--- src/rtl/mlp_pkg.sv ---
`default_nettype none
// ============================================================================
// Module      : mlp_pkg
// Description : Shared types and constants for the MLP layer scheduler.
//               Holds the scheduler state encoding, the class count, the
//               default image and layer counts, the byte-address shift and
//               the helpers that size the counters and the y_buf word index.
// Revision    : 1.0 - initial release
// ============================================================================
package mlp_pkg;

    typedef enum logic [2:0] {
        ST_IDLE       = 3'd0,
        ST_LAUNCH     = 3'd1,
        ST_WAIT_LAYER = 3'd2,
        ST_DRAIN      = 3'd3,
        ST_NEXT_IMG   = 3'd4,
        ST_DONE       = 3'd5
    } sched_state_t;

    localparam int NUM_CLASS          = 10;
    localparam int IN_IMG_NUM_DEFAULT = 10;
    localparam int NUM_LAYERS_DEFAULT = 3;
    // y_buf is byte addressed with 32-bit words: word index << 2
    localparam int ADDR_SHIFT         = 2;

    // $clog2 clamped to at least one bit so single-entry counters stay legal
    function automatic int clog2_min1(input int n);
        return (n < 2) ? 1 : $clog2(n);
    endfunction

    // Width of the y_buf word index (img * NUM_CLASS + class)
    function automatic int rbaw(input int img_num, input int num_class);
        return clog2_min1(img_num * num_class);
    endfunction

endpackage
`default_nettype wire

--- src/rtl/mlp_layer_sched_if.sv ---
`default_nettype none
// ============================================================================
// Module      : mlp_layer_sched_if
// Description : Bundles the scheduler's system start/done signals, the layer
//               datapath handshake, the score stream and the y_buf write port.
//               master : the scheduler side
//               slave  : the system / datapath / buffer side
// Ports       : none (signals only)
// Revision    : 1.0 - initial release
// ============================================================================
interface mlp_layer_sched_if
    import mlp_pkg::*;
#(
    parameter int IN_IMG_NUM       = IN_IMG_NUM_DEFAULT,
    parameter int NUM_LAYERS       = NUM_LAYERS_DEFAULT,
    parameter int Y_BUF_DATA_WIDTH = 32,
    parameter int Y_BUF_ADDR_WIDTH = 32
);
    localparam int LAYER_W = clog2_min1(NUM_LAYERS);
    localparam int IMG_W   = clog2_min1(IN_IMG_NUM);

    // system side
    logic                        start_i;
    logic                        busy_o;
    logic                        done_intr_o;
    logic                        done_led_o;
    // layer datapath
    logic                        layer_start_o;
    logic [LAYER_W-1:0]          layer_idx_o;
    logic [IMG_W-1:0]            img_idx_o;
    logic                        layer_done_i;
    // score stream
    logic                        score_valid_i;
    logic [Y_BUF_DATA_WIDTH-1:0] score_data_i;
    logic                        score_ready_o;
    // y_buf write port
    logic                        y_buf_en_o;
    logic                        y_buf_wr_en_o;
    logic [Y_BUF_ADDR_WIDTH-1:0] y_buf_addr_o;
    logic [Y_BUF_DATA_WIDTH-1:0] y_buf_data_o;

    modport master (
        input  start_i, layer_done_i, score_valid_i, score_data_i,
        output busy_o, done_intr_o, done_led_o, layer_start_o, layer_idx_o,
               img_idx_o, score_ready_o, y_buf_en_o, y_buf_wr_en_o,
               y_buf_addr_o, y_buf_data_o
    );

    modport slave (
        output start_i, layer_done_i, score_valid_i, score_data_i,
        input  busy_o, done_intr_o, done_led_o, layer_start_o, layer_idx_o,
               img_idx_o, score_ready_o, y_buf_en_o, y_buf_wr_en_o,
               y_buf_addr_o, y_buf_data_o
    );

endinterface
`default_nettype wire

--- src/rtl/mlp_ybuf_writer.sv ---
`default_nettype none
// ============================================================================
// Module      : mlp_ybuf_writer
// Description : Turns an accepted score handshake into a single registered
//               y_buf write. The word index img*NUM_CLASS+class is converted
//               to a zero-extended byte address.
// Ports       : clk, rst       - clock, synchronous active-high reset
//               wr_req         - score handshake this cycle
//               img, cls       - image / class counters at the handshake
//               score          - score data at the handshake
//               wr             - write strobe, valid the cycle after wr_req
//               addr, data     - registered byte address and write data
// Revision    : 1.0 - initial release
// ============================================================================
module mlp_ybuf_writer
    import mlp_pkg::*;
#(
    parameter int IN_IMG_NUM = IN_IMG_NUM_DEFAULT,
    parameter int IMG_W      = 4,
    parameter int CLASS_W    = 4,
    parameter int DATA_W     = 32,
    parameter int ADDR_W     = 32
) (
    input  wire logic               clk,
    input  wire logic               rst,
    input  wire logic               wr_req,
    input  wire logic [IMG_W-1:0]   img,
    input  wire logic [CLASS_W-1:0] cls,
    input  wire logic [DATA_W-1:0]  score,
    output logic                    wr,
    output logic [ADDR_W-1:0]       addr,
    output logic [DATA_W-1:0]       data
);
    localparam int RBAW = rbaw(IN_IMG_NUM, NUM_CLASS);

    logic [RBAW-1:0]   w_index;
    logic [ADDR_W-1:0] w_byte_addr;

    assign w_index     = RBAW'(img) * RBAW'(NUM_CLASS) + RBAW'(cls);
    assign w_byte_addr = ADDR_W'({w_index, {ADDR_SHIFT{1'b0}}});

    // Address and data only move on a handshake; a write in flight when
    // reset hits is discarded.
    always_ff @(posedge clk) begin
        if (rst) begin
            wr   <= 1'b0;
            addr <= '0;
            data <= '0;
        end else begin
            wr <= wr_req;
            if (wr_req) begin
                addr <= w_byte_addr;
                data <= score;
            end
        end
    end

endmodule
`default_nettype wire

--- src/rtl/mlp_layer_sched.sv ---
`default_nettype none
// ============================================================================
// Module      : mlp_layer_sched
// Description : Sequencing controller for the MLP inference core. A start
//               walks every image through NUM_LAYERS layer launches, drains
//               NUM_CLASS scores per image into y_buf, then pulses the done
//               interrupt and sets the sticky done LED.
// Ports       : clk_i, rst_i - clock, synchronous active-high reset
//               bus          - mlp_layer_sched_if.master (start/done,
//                              layer launch, score stream, y_buf write)
// Revision    : 1.0 - initial release
// ============================================================================
module mlp_layer_sched
    import mlp_pkg::*;
#(
    parameter int IN_IMG_NUM       = IN_IMG_NUM_DEFAULT,
    parameter int NUM_LAYERS       = NUM_LAYERS_DEFAULT,
    parameter int Y_BUF_DATA_WIDTH = 32,
    parameter int Y_BUF_ADDR_WIDTH = 32
) (
    input  wire logic          clk_i,
    input  wire logic          rst_i,
    mlp_layer_sched_if.master  bus
);
    localparam int LAYER_W = clog2_min1(NUM_LAYERS);
    localparam int IMG_W   = clog2_min1(IN_IMG_NUM);
    localparam int CLASS_W = clog2_min1(NUM_CLASS);

    localparam logic [LAYER_W-1:0] LAST_LAYER = LAYER_W'(NUM_LAYERS - 1);
    localparam logic [IMG_W-1:0]   LAST_IMG   = IMG_W'(IN_IMG_NUM - 1);
    localparam logic [CLASS_W-1:0] LAST_CLASS = CLASS_W'(NUM_CLASS - 1);

    sched_state_t         r_state;
    logic [LAYER_W-1:0]   r_layer;
    logic [IMG_W-1:0]     r_img;
    logic [CLASS_W-1:0]   r_class;
    logic                 r_busy;
    logic                 r_layer_start;
    logic                 r_done_intr;
    logic                 r_done_led;
    logic                 r_score_ready;

    logic                        w_score_hs;
    logic                        w_wr;
    logic [Y_BUF_ADDR_WIDTH-1:0] w_addr;
    logic [Y_BUF_DATA_WIDTH-1:0] w_data;

    // ready is only ever high in DRAIN, so a handshake implies DRAIN
    assign w_score_hs = bus.score_valid_i & r_score_ready;

    // Outputs are registered alongside the state so each one reflects the
    // state being entered, not the one being left.
    always_ff @(posedge clk_i) begin
        if (rst_i) begin
            r_state       <= ST_IDLE;
            r_layer       <= '0;
            r_img         <= '0;
            r_class       <= '0;
            r_busy        <= 1'b0;
            r_layer_start <= 1'b0;
            r_done_intr   <= 1'b0;
            r_done_led    <= 1'b0;
            r_score_ready <= 1'b0;
        end else begin
            r_layer_start <= 1'b0;
            r_done_intr   <= 1'b0;
            case (r_state)
                ST_IDLE: begin
                    if (bus.start_i) begin
                        r_state       <= ST_LAUNCH;
                        r_busy        <= 1'b1;
                        r_layer_start <= 1'b1;
                        r_layer       <= '0;
                        r_img         <= '0;
                        r_class       <= '0;
                        r_done_led    <= 1'b0;
                    end
                end
                ST_LAUNCH: begin
                    r_state <= ST_WAIT_LAYER;
                end
                ST_WAIT_LAYER: begin
                    if (bus.layer_done_i) begin
                        if (r_layer != LAST_LAYER) begin
                            r_layer       <= r_layer + LAYER_W'(1);
                            r_layer_start <= 1'b1;
                            r_state       <= ST_LAUNCH;
                        end else begin
                            r_class       <= '0;
                            r_score_ready <= 1'b1;
                            r_state       <= ST_DRAIN;
                        end
                    end
                end
                ST_DRAIN: begin
                    if (w_score_hs) begin
                        if (r_class == LAST_CLASS) begin
                            r_score_ready <= 1'b0;
                            r_state       <= ST_NEXT_IMG;
                        end else begin
                            r_class <= r_class + CLASS_W'(1);
                        end
                    end
                end
                ST_NEXT_IMG: begin
                    if (r_img == LAST_IMG) begin
                        r_state     <= ST_DONE;
                        r_done_intr <= 1'b1;
                        r_done_led  <= 1'b1;
                    end else begin
                        r_img         <= r_img + IMG_W'(1);
                        r_layer       <= '0;
                        r_layer_start <= 1'b1;
                        r_state       <= ST_LAUNCH;
                    end
                end
                ST_DONE: begin
                    r_busy  <= 1'b0;
                    r_state <= ST_IDLE;
                end
                default: begin
                    r_busy        <= 1'b0;
                    r_score_ready <= 1'b0;
                    r_state       <= ST_IDLE;
                end
            endcase
        end
    end

    mlp_ybuf_writer #(
        .IN_IMG_NUM (IN_IMG_NUM),
        .IMG_W      (IMG_W),
        .CLASS_W    (CLASS_W),
        .DATA_W     (Y_BUF_DATA_WIDTH),
        .ADDR_W     (Y_BUF_ADDR_WIDTH)
    ) u_ybuf_writer (
        .clk    (clk_i),
        .rst    (rst_i),
        .wr_req (w_score_hs),
        .img    (r_img),
        .cls    (r_class),
        .score  (bus.score_data_i),
        .wr     (w_wr),
        .addr   (w_addr),
        .data   (w_data)
    );

    assign bus.busy_o        = r_busy;
    assign bus.done_intr_o   = r_done_intr;
    assign bus.done_led_o    = r_done_led;
    assign bus.layer_start_o = r_layer_start;
    assign bus.layer_idx_o   = r_layer;
    assign bus.img_idx_o     = r_img;
    assign bus.score_ready_o = r_score_ready;
    assign bus.y_buf_en_o    = w_wr;
    assign bus.y_buf_wr_en_o = w_wr;
    assign bus.y_buf_addr_o  = w_addr;
    assign bus.y_buf_data_o  = w_data;

endmodule
`default_nettype wire

--- src/flat_wrapper.sv ---
// flat-port wrapper written by rule: the top's interface ports become plain ports
module mlp_layer_sched_flat import mlp_pkg::*;
#(
    parameter int IN_IMG_NUM       = IN_IMG_NUM_DEFAULT,
    parameter int NUM_LAYERS       = NUM_LAYERS_DEFAULT,
    parameter int Y_BUF_DATA_WIDTH = 32,
    parameter int Y_BUF_ADDR_WIDTH = 32
)
  (clk_i, rst_i, bus_start_i, bus_layer_done_i, bus_score_valid_i, bus_score_data_i, bus_busy_o, bus_done_intr_o, bus_done_led_o, bus_layer_start_o, bus_layer_idx_o, bus_img_idx_o, bus_score_ready_o, bus_y_buf_en_o, bus_y_buf_wr_en_o, bus_y_buf_addr_o, bus_y_buf_data_o);
  mlp_layer_sched_if #(.IN_IMG_NUM(IN_IMG_NUM), .NUM_LAYERS(NUM_LAYERS), .Y_BUF_DATA_WIDTH(Y_BUF_DATA_WIDTH), .Y_BUF_ADDR_WIDTH(Y_BUF_ADDR_WIDTH)) bus_i ();
  input  wire logic clk_i;
  input  wire logic rst_i;
  input wire logic [$bits(bus_i.start_i)-1:0] bus_start_i;
  input wire logic [$bits(bus_i.layer_done_i)-1:0] bus_layer_done_i;
  input wire logic [$bits(bus_i.score_valid_i)-1:0] bus_score_valid_i;
  input wire logic [$bits(bus_i.score_data_i)-1:0] bus_score_data_i;
  output wire logic [$bits(bus_i.busy_o)-1:0] bus_busy_o;
  output wire logic [$bits(bus_i.done_intr_o)-1:0] bus_done_intr_o;
  output wire logic [$bits(bus_i.done_led_o)-1:0] bus_done_led_o;
  output wire logic [$bits(bus_i.layer_start_o)-1:0] bus_layer_start_o;
  output wire logic [$bits(bus_i.layer_idx_o)-1:0] bus_layer_idx_o;
  output wire logic [$bits(bus_i.img_idx_o)-1:0] bus_img_idx_o;
  output wire logic [$bits(bus_i.score_ready_o)-1:0] bus_score_ready_o;
  output wire logic [$bits(bus_i.y_buf_en_o)-1:0] bus_y_buf_en_o;
  output wire logic [$bits(bus_i.y_buf_wr_en_o)-1:0] bus_y_buf_wr_en_o;
  output wire logic [$bits(bus_i.y_buf_addr_o)-1:0] bus_y_buf_addr_o;
  output wire logic [$bits(bus_i.y_buf_data_o)-1:0] bus_y_buf_data_o;
  assign bus_i.start_i = bus_start_i;
  assign bus_i.layer_done_i = bus_layer_done_i;
  assign bus_i.score_valid_i = bus_score_valid_i;
  assign bus_i.score_data_i = bus_score_data_i;
  assign bus_busy_o = bus_i.busy_o;
  assign bus_done_intr_o = bus_i.done_intr_o;
  assign bus_done_led_o = bus_i.done_led_o;
  assign bus_layer_start_o = bus_i.layer_start_o;
  assign bus_layer_idx_o = bus_i.layer_idx_o;
  assign bus_img_idx_o = bus_i.img_idx_o;
  assign bus_score_ready_o = bus_i.score_ready_o;
  assign bus_y_buf_en_o = bus_i.y_buf_en_o;
  assign bus_y_buf_wr_en_o = bus_i.y_buf_wr_en_o;
  assign bus_y_buf_addr_o = bus_i.y_buf_addr_o;
  assign bus_y_buf_data_o = bus_i.y_buf_data_o;
  mlp_layer_sched #(.IN_IMG_NUM(IN_IMG_NUM), .NUM_LAYERS(NUM_LAYERS), .Y_BUF_DATA_WIDTH(Y_BUF_DATA_WIDTH), .Y_BUF_ADDR_WIDTH(Y_BUF_ADDR_WIDTH)) u_core (.clk_i(clk_i), .rst_i(rst_i), .bus(bus_i));
endmodule
--- config.mk ---
export PLATFORM = asap7
export DESIGN_NAME = mlp_layer_sched_flat
export DESIGN_NICKNAME = d
export VERILOG_FILES = /design/src/rtl/mlp_pkg.sv /design/src/rtl/mlp_layer_sched_if.sv /design/src/rtl/mlp_ybuf_writer.sv /design/src/rtl/mlp_layer_sched.sv /design/src/flat_wrapper.sv
export SDC_FILE = /design/constraint.sdc
export NUM_CORES = 1
export LEC_CHECK = 0
export BUFFER_PORTS_ARGS = -buffer_cell BUFx2_ASAP7_75t_R
export CAP_MARGIN = 5
export CORE_UTILIZATION = 39
export CORNER = TC
export CTS_CLUSTER_DIAMETER = 20
export DETAILED_ROUTE_END_ITERATION = 6
export GPL_TIMING_DRIVEN = 1
export MAX_ROUTING_LAYER = M5
export PLACE_DENSITY_LB_ADDON = 0.05
export SYNTH_ARGS = -nofsm -noshare
export SYNTH_HDL_FRONTEND = slang
export SYNTH_SLANG_ARGS = --single-unit
--- constraint.sdc ---
# times in ps, capacitances in fF
create_clock -name clk_i -period 1050 [get_ports clk_i]
set_clock_uncertainty 5 [all_clocks]
set_input_delay 157.5 -clock clk_i [delete_from_list [all_inputs] [get_ports clk_i]]
set_output_delay 157.5 -clock clk_i [all_outputs]
set_load 0.5 [all_outputs]
==> metrics.txt, run 1 <==
first-pass GRT wire length 1.467 mm; Critical Path Source Type flip-flop; status completed; Tightest Pin Transition ~160 ps; ratio of final minimum period to clock period a little under half; Post-DRT Antenna Nets 0; FFs w/ async S/R, synth 0%; setup TNS 0 ps; fmax 2025 MHz; Reg2Reg Setup Slack between 500 and 600 ps; Skew-Pair Late Insertion Delay 62 ps; hpwl dp 676.1 µm; die span in x 12.57 µm; Slew HR 50.70%; Hold Violations, Final 0; setup repair after global routing missed its margin no; final setup vio count 0; Wirelength per Cell approximately 1.8 µm; CTS resizes 0; Synth Register Bits 58; Die ar. approximately 160 µm²; Vert. Die Dim approximately 13 µm; I/O Buffers a little under 90; Synth area leader DFFHQNx1; Tot Pwr 0.0001354 W; CTS tree done; PD cells 2657 nW/µm²; worst hold path type reg2reg; maximum clock path buffer count 2; maximum vdd drop about 0.0009 V; Initial Util 40.32%; Min Clock Period, post-route about 490 ps; Ys Warns 1; H-tree Lvls 3; Synth cell types 35; residual DRC count 0; Max-cap violations 0; routed vias around 3300; ANT cells 0; setup bufs post-CTS 0; top cells by count, synth INVx1 (63), DFFHQNx1 (58), BUFx2 (46), OA211x2 (46), OR3x1 (33); root buffer cell BUFx2; Detailed Routing Iterations Pass 1 4; 1st-iter DRT viols around 110; P_leak between 40 and 50 nW; fill count roughly 640; Final Max Tran Viols 0; cell area after layout 50.96 µm²; crit end category output port; synthesized area between 40 and 50 µm²; top post-synthesis cells by area DFFHQNx1 (39%), OA211x2 (12%), BUFx2 (7.7%); CTS Hold Buffers Added 0; sequential area share after synthesis ~39%; GPL Wtd Cong between 0.5 and 0.6; Placeable Area around 110 µm²; worst reg2reg startpoint u_core.bus.score_ready_o$_SDFFE_PP0P_; largest net degree at the start of global routing 26; Via density ~6.4; clk sink count between 50 and 60; Worst Path Max Fanout 22; critical path class reg2out; drt total wl 923 µm; I/O pin total ~110; share of cells above drive strength 1 between 40% and 50%; Clock Pin Slew Worst Setup and Hold Paths around 33 ps; Rows 38; gr ovfl total 0; Post-Syn Instances 360; number of global-route vias before repair between 3000 and 4000; placed cell area between 40 and 50 µm²; Yosys top cell area share approximately 39%; CTS Buf Count 9; Syn Area/Cell approximately 0.12 µm²; most common cell in the netlist INVx1; Synth Flop Type DFFHQNx1; Layout Nets between 400 and 500; Worst Min Path Start u_core.u_ybuf_writer.addr[7]$_SDFFE_PP0P_; arrival time at the worst endpoint between 300 and 400 ps; worst path required time 888 ps; Area Overhead vs Synth 16.97%; Setup crit start u_core.bus.score_ready_o$_SDFFE_PP0P_; GRT Total Usage under 10%
[cells in the final DEF (no fill, tap or decap), types with 3 or more instances in the layout]
master / Yosys / final
OA21x2: 9 / 9
OR2x2: 4 / 4
OR5x1: 4 / 4
AO21x1: 21 / 21
AND4x1: 4 / 4
AND2x2: 9 / 9
XOR2x2: 3 / 3
INVx3: 0 / 3
AND3x1: 7 / 7
OR3x1: 33 / 33
OAI21x1: 4 / 4
AOI21x1: 5 / 5
XNOR2x2: 3 / 3
NOR2x1: 6 / 6
BUFx2: 46 / 98
TIELOx1: 1 / 25
NAND2x1: 8 / 8
OR4x1: 4 / 4
INVx1: 63 / 63
DFFHQNx1: 58 / 58
OA211x2: 46 / 46
[path summary, 6_finish.rpt]
path	endpoint	cells after the start
worst max-delay path	bus_score_ready_o	2
worst min-delay path	u_core.u_ybuf_writer.addr[7]$_SDFFE_PP0P_	1
worst min register to register	u_core.u_ybuf_writer.addr[7]$_SDFFE_PP0P_	1
worst max register to register	u_core.r_class[2]$_SDFFE_PP0P_	5
[metal layers]
metal,track usage [%],wire (µm)
M2,15.52,387
M7,-,0
M3,12.99,411
M4,3.033,79
M6,-,0
M5,2.901,43
[cell families after synthesis]
| logic type | Yosys count | share of synthesized area (%) |
|---|---|---|
| buffers and inverters | 115 | 15.63 |
| AO/OA/AOI/OAI | 92 | 23.69 |
| AND/OR/NAND/NOR | 84 | 18.01 |
| flip-flops | 58 | 38.82 |
| XOR/XNOR | 6 | 2.209 |
| adder cells (fa/ha/maj) | 4 | 1.539 |
| other | 1 | 0.1004 |
[registers in the layout (all words and copies together), names as in the netlist]
| register | flops |
|---|---|
| u_core.bus.done_intr_o | 1 |
| u_core.bus.busy_o | 1 |
| u_core.u_ybuf_writer.addr | 7 |
| u_core.u_ybuf_writer.wr | 1 |
| u_core.bus.done_led_o | 1 |
| u_core.u_ybuf_writer.data | 32 |
| u_core.bus.score_ready_o | 1 |
| u_core.bus.layer_idx_o | 2 |
| u_core.bus.layer_start_o | 1 |
| u_core.bus.img_idx_o | 4 |
| u_core.r_class | 4 |
| u_core.r_state | 3 |
[layout make-up]
type / count / area, µm² / share of cell area (%)
Inverter: 64 / 2.814 / 5.522
Multi-Input combinational cell: 186 / 19.80 / 38.86
Tie cell: 25 / 1.094 / 2.146
Tap cell: 76 / 2.216 / 4.349
Timing Repair Buffer: 89 / 6.503 / 12.76
Clock inverter: 3 / 0.2187 / 0.4292
Clock buffer: 13 / 1.400 / 2.747
Sequential cell: 58 / 16.91 / 33.19
[critical path: stages (launching register included)]
cell      delay, ps
DFFHQNx1        121
INVx1            98
BUFx2            46
[through the flow]
step | hold slack (ps) | worst slack [ps] | std cells | utilization (%)
final | 57.16 | 556.3 | 514 | 47.17
after global routing | 60.37 | 531.5 | 514 | 47.17
after CTS | 57.06 | 551.8 | 514 | 47.17
after detailed placement | 57.18 | 573.4 | 498 | 45.67
after global placement | 57.77 | 577.0 | 498 | 45.67
after floorplan | 53.81 | 700.4 | 384 | -
[power by group]
part           internal (W)  total (W)  switching (W)
clock             0.0000235  0.0000487      0.0000252
combinational    0.00000817  0.0000182      0.0000100
sequential        0.0000665  0.0000685     0.00000198
(Power assumes the default switching activity.)
==> run 2: changes to the inputs <==
- clock period: 1050 -> 490 ps (I/O delays scaled with it)
==> metrics.txt, run 2 (synthesis results as in run 1) <==
hpwl dp 664.4 µm; arrival time at the worst endpoint 395 ps; Seq pwr share just over 50%; RR Endpoint u_core.u_ybuf_writer.addr[7]$_SDFFE_PP0P_; Final WS setup about 140 ps; Detailed Routing Iterations Pass 1 4; Layout Nets between 400 and 500; Clock Pin Slew Worst Setup and Hold Paths about 30 ps; first-pass GRT wire length roughly 1.5 mm; largest net degree at the start of global routing 31; most common cell after layout, fill and taps aside BUFx2; maximum vdd drop roughly 0.0022 V; Hold Violations, Final 0; share of cells above drive strength 1 a little over two fifths; Critical Path Source Type flip-flop; CP Capture Point u_core.u_ybuf_writer.addr[7]$_SDFFE_PP0P_; PD cells roughly 5700 nW/µm²; Slew HR approximately 45%; CTS tree done; Max-cap violations 0; H-tree Lvls 3; Switch Pwr approximately 0.000075 W; Fin Hold WS between 30 and 40 ps; Min Clock Period, post-route between 300 and 400 ps; register area 16.91 µm²; multi-input gate area in the final layout between 15 and 20 µm²; cell family with most CP delay adder cells; status completed; worst path required time between 500 and 600 ps; pre-CTS setup slack between 100 and 150 ps; gr ovfl total 0; worst reg2reg startpoint u_core.bus.img_idx_o[0]$_SDFFE_PP0P_; Vert. Die Dim roughly 13 µm; P_int around 0.00022 W; worst hold path type in2reg; Reg2Reg Setup Slack around 140 ps; setup TNS 0 ps; Top Registers u_core.u_ybuf_writer.data (32), u_core.u_ybuf_writer.addr (7); crit end category flip-flop; GPL Wtd Cong just over 0.5; 1st-iter DRT viols 95; most frequent CP cell MAJx2; maximum clock path buffer count 2; Skew-Pair Late Insertion Delay around 61 ps; setup repair after global routing missed its margin no; Placeable Area 108.0 µm²; fmax 2826 MHz; DP Cell Count 500; Final Max Tran Viols 0; Worst Min Path Start bus_score_data_i[15]; CTS Hold Buffers Added 0; CP peak stage delay around 97 ps; Initial Util between 40 and 50%; Via density 6.474; fill count roughly 620; Post-DRT Antenna Nets 0; ANT cells 0; Die ar. about 160 µm²; Worst Path Max Fanout 16; most frequent cells in the layout BUFx2 (99), INVx1 (63), DFFHQNx1 (58), OA211x2 (46), OR3x1 (33); Wirelength per Cell 1.784 µm; Combinational Power Share a little over an eighth; I/O pin total 114; Setup crit start u_core.bus.img_idx_o[0]$_SDFFE_PP0P_; CTS resizes 0; Bufs and invs on worst path 1; residual DRC count 0; final setup vio count 0; ratio of final minimum period to clock period between 70 and 80%; Largest register FFs 32; setup bufs post-CTS 0; Tightest Pin Transition 175.6 ps; clock share of power ~36%; P_leak between 50 and 60 nW; Worst R2R Path Depth 7; I/O Buffers 88; number of global-route vias before repair 3119; root buffer cell BUFx2; GRT Total Usage around 9.2%; clk sink count 58; CTS Buf Count 9; Rows 38; routed vias ~3300; Largest Register u_core.u_ybuf_writer.data; critical path class reg2reg; Slowest cell on crit path DFFHQNx1; Cell Count, Final, Fillers Out roughly 500; stages on the worst setup path 7; drt total wl 919 µm; Area Overhead vs Synth 17.37%; crit-path cells OR2x2 > FAx1 > INVx1 > MAJx2 > MAJx2 > OA211x2 > AOI221x1; sw frac around a quarter; die span in x about 13 µm
==> run 2: final cells by class <==
cell class	instances	share of cell area, %
multi-input cells	186	38.72
flip-flops and latches	58	33.08
repair buffers	91	13.06
inverters	64	5.503
well taps	76	4.334
clock buffers	15	3.165
tie cells	25	2.139
==> run 2: per-layer routing <==
layer	up-vias	share of wire [%]	wire, µm	track usage (%)
M1	1311	-	-	-
M7	-	0	0	-
M5	0	5.0	46	3.079
M6	0	0	0	-
M4	73	7.3	67	2.761
M3	209	44	402	12.63
M2	1741	44	401	16.33
==> run 2: through the flow <==
step                      util [%]  area, µm²  total power, W
after global placement       45.83      49.51       0.0001919
after CTS                    47.33      51.13       0.0002936
after floorplan                  -      44.61       0.0001904
final                        47.33      51.13       0.0002912
after global routing         47.33      51.13       0.0003010
after detailed placement     45.83      49.51       0.0001918
==> run 2: how the worst min path moves through the flow <==
| stage | endpoint | slack [ps] | depth (start not counted) |
|---|---|---|---|
| after floorplan | u_core.u_ybuf_writer.addr[7]$_SDFFE_PP0P_ | 54 | 1 |
| after global placement | u_core.u_ybuf_writer.addr[7]$_SDFFE_PP0P_ | 57 | 1 |
| after detailed placement | u_core.u_ybuf_writer.addr[7]$_SDFFE_PP0P_ | 57 | 1 |
| after CTS | u_core.u_ybuf_writer.data[15]$_SDFFE_PP0P_ | 31 | 2 |
| after global routing | u_core.u_ybuf_writer.data[6]$_SDFFE_PP0P_ | 27 | 2 |
| final | u_core.u_ybuf_writer.data[15]$_SDFFE_PP0P_ | 35 | 2 |
==> run 2: worst reg2reg max path, delay by kind of cell (launching register included) <==
family	cells	stage delay, ps
flip-flops	1	97
adder cells (fa/ha/maj)	3	119
AND/OR/NAND/NOR	1	43
AO/OA/AOI/OAI	2	48
buffers and inverters	1	28
==> run 2: power by group through the flow <==
stage	sequential [W]	combinational, W	clock, W
after floorplan	0.000150	0.0000401	0
after global placement	0.000153	0.0000389	0
after detailed placement	0.000153	0.0000389	0
after CTS	0.000147	0.0000391	0.000108
after global routing	0.000147	0.0000415	0.000112
final	0.000147	0.0000392	0.000105
==> run 3: changes to the inputs <==
- clock period: 490 -> 340 ps (I/O delays scaled with it)
==> metrics.txt, run 3 (synthesis results as in run 1) <==
Final Max Tran Viols 0; CTS resizes 0; Clock Pin Slew Worst Setup and Hold Paths approximately 32 ps; fmax between 3000 and 4000 MHz; maximum clock path buffer count 2; Rows 38; Vert. Die Dim ~13 µm; Initial Util slightly above 40%; Wirelength per Cell 1.823 µm; Layout Nets around 480; Top Registers u_core.u_ybuf_writer.data (32), u_core.u_ybuf_writer.addr (7); Die ar. 158.0 µm²; I/O pin total roughly 110; P_leak 51.89 nW; Hold Path Depth 2; Reg2Reg Setup Slack 25 ps; H-tree Lvls 3; Hold Violations, Final 0; arrival time at the worst endpoint approximately 360 ps; ratio of final minimum period to clock period between 90% and 100%; CTS tree done; PD cells about 8400 nW/µm²; largest net degree at the start of global routing 29; drt total wl roughly 960 µm; setup repair after global routing missed its margin no; worst hold path type in2reg; maximum vdd drop around 0.0032 V; clk sink count just under 60; status completed; Largest register FFs 32; Worst Path Max Fanout 11; CTS Hold Buffers Added 0; root buffer cell BUFx2; Critical Path Source Type flip-flop; Min Clock Period, post-route roughly 320 ps; worst path required time 385 ps; worst reg2reg startpoint u_core.r_state[1]$_SDFFE_PP0P_; residual DRC count 0; GRT Total Usage 9.591%; cell area after layout around 52 µm²; Slew HR 57.96%; Post-DRT Antenna Nets 0; CTS Buf Count 9; placed cell area 50.27 µm²; gr ovfl total 0; Detailed Routing Iterations Pass 1 3; Placeable Area roughly 110 µm²; 1st-iter DRT viols 64; first-pass GRT wire length between 1.5 and 2 mm; most common cell after layout, fill and taps aside BUFx2; ANT cells 0; Area Overhead vs Synth 19.61%; most frequent cells in the layout BUFx2 (98), INVx1 (63), DFFHQNx1 (58), OA211x2 (46), OR3x1 (33); Worst Min Path Start bus_score_data_i[12]; GPL Wtd Cong 0.5200; setup TNS 0 ps; Skew-Pair Late Insertion Delay ~63 ps; Layout Utilization around half; Tightest Pin Transition about 130 ps; critical path class reg2reg; Worst R2R Path Depth 5; die span in x between 10 and 15 µm; Tot Pwr around 0.00044 W; RR Endpoint u_core.r_class[2]$_SDFFE_PP0P_; routed vias around 3300; share of cells above drive strength 1 a little over two fifths; Fin Hold WS about 11 ps; Via density around 6.4; number of global-route vias before repair about 3200; final setup vio count 0; Largest Register u_core.u_ybuf_writer.data; crit end category flip-flop; hpwl dp approximately 690 µm; Max-cap violations 0; I/O Buffers 88; Hold EP u_core.u_ybuf_writer.data[12]$_SDFFE_PP0P_; setup bufs post-CTS 0
## run 3: cell types whose count changed in the layout (fill, tap and decap cells not counted), sizes merged
cell,delta
BUF,+7
INV,+2
## run 3: cell type report
cell class / instances / area, µm²
tap: 76 / 2.216
clock buffer: 14 / 1.691
clock inverter: 2 / 0.1458
fill: 628 / 55.93
tie: 25 / 1.094
inverter: 64 / 2.814
sequential: 58 / 16.91
timing repair buffer: 99 / 7.436
multi-input combinational: 186 / 19.80
## run 3: worst max-delay path by stage
stage	start	to	cells past startpoint
after floorplan	u_core.bus.img_idx_o[0]$_SDFFE_PP0P_	u_core.u_ybuf_writer.addr[7]$_SDFFE_PP0P_	8
after global placement	u_core.r_state[1]$_SDFFE_PP0P_	u_core.r_class[0]$_SDFFE_PP0P_	5
after detailed placement	u_core.r_state[1]$_SDFFE_PP0P_	u_core.r_class[2]$_SDFFE_PP0P_	5
after CTS	u_core.r_state[1]$_SDFFE_PP0P_	u_core.r_class[2]$_SDFFE_PP0P_	5
after global routing	u_core.r_state[1]$_SDFFE_PP0P_	u_core.r_class[3]$_SDFFE_PP0P_	5
final	u_core.r_state[1]$_SDFFE_PP0P_	u_core.r_class[2]$_SDFFE_PP0P_	5
## run 3: metrics by stage
step,worst slack (ps),std cells
floorplan,4.724,384
global placement,36.41,508
detailed placement,30.97,508
CTS,28.94,524
global route,15.74,524
finish,24.64,524
## run 3: routing by layer
| metal | part of all wire, % | track usage (%) | up-vias | wire (µm) |
|---|---|---|---|---|
| M5 | 4.9 | 3.511 | 0 | 47 |
| M6 | 0 | - | 0 | 0 |
| M7 | 0 | - | - | 0 |
| M1 | - | - | 1329 | - |
| M4 | 6.3 | 1.972 | 74 | 60 |
| M3 | 46 | 13.96 | 193 | 437 |
| M2 | 43 | 16.72 | 1738 | 409 |
## run 3: power breakdown
part           internal (W)  switching (W)
clock             0.0000904      0.0000771
combinational     0.0000269      0.0000331
sequential         0.000205     0.00000402
total              0.000323       0.000114
## run 3: worst max-delay path, cell delays in order, from the launching register on
cell and delay (ps):
DFFHQNx1 87, INVx1 38, AND3x1 52, AO221x1 60
OA31x2 40, OA21x2 21
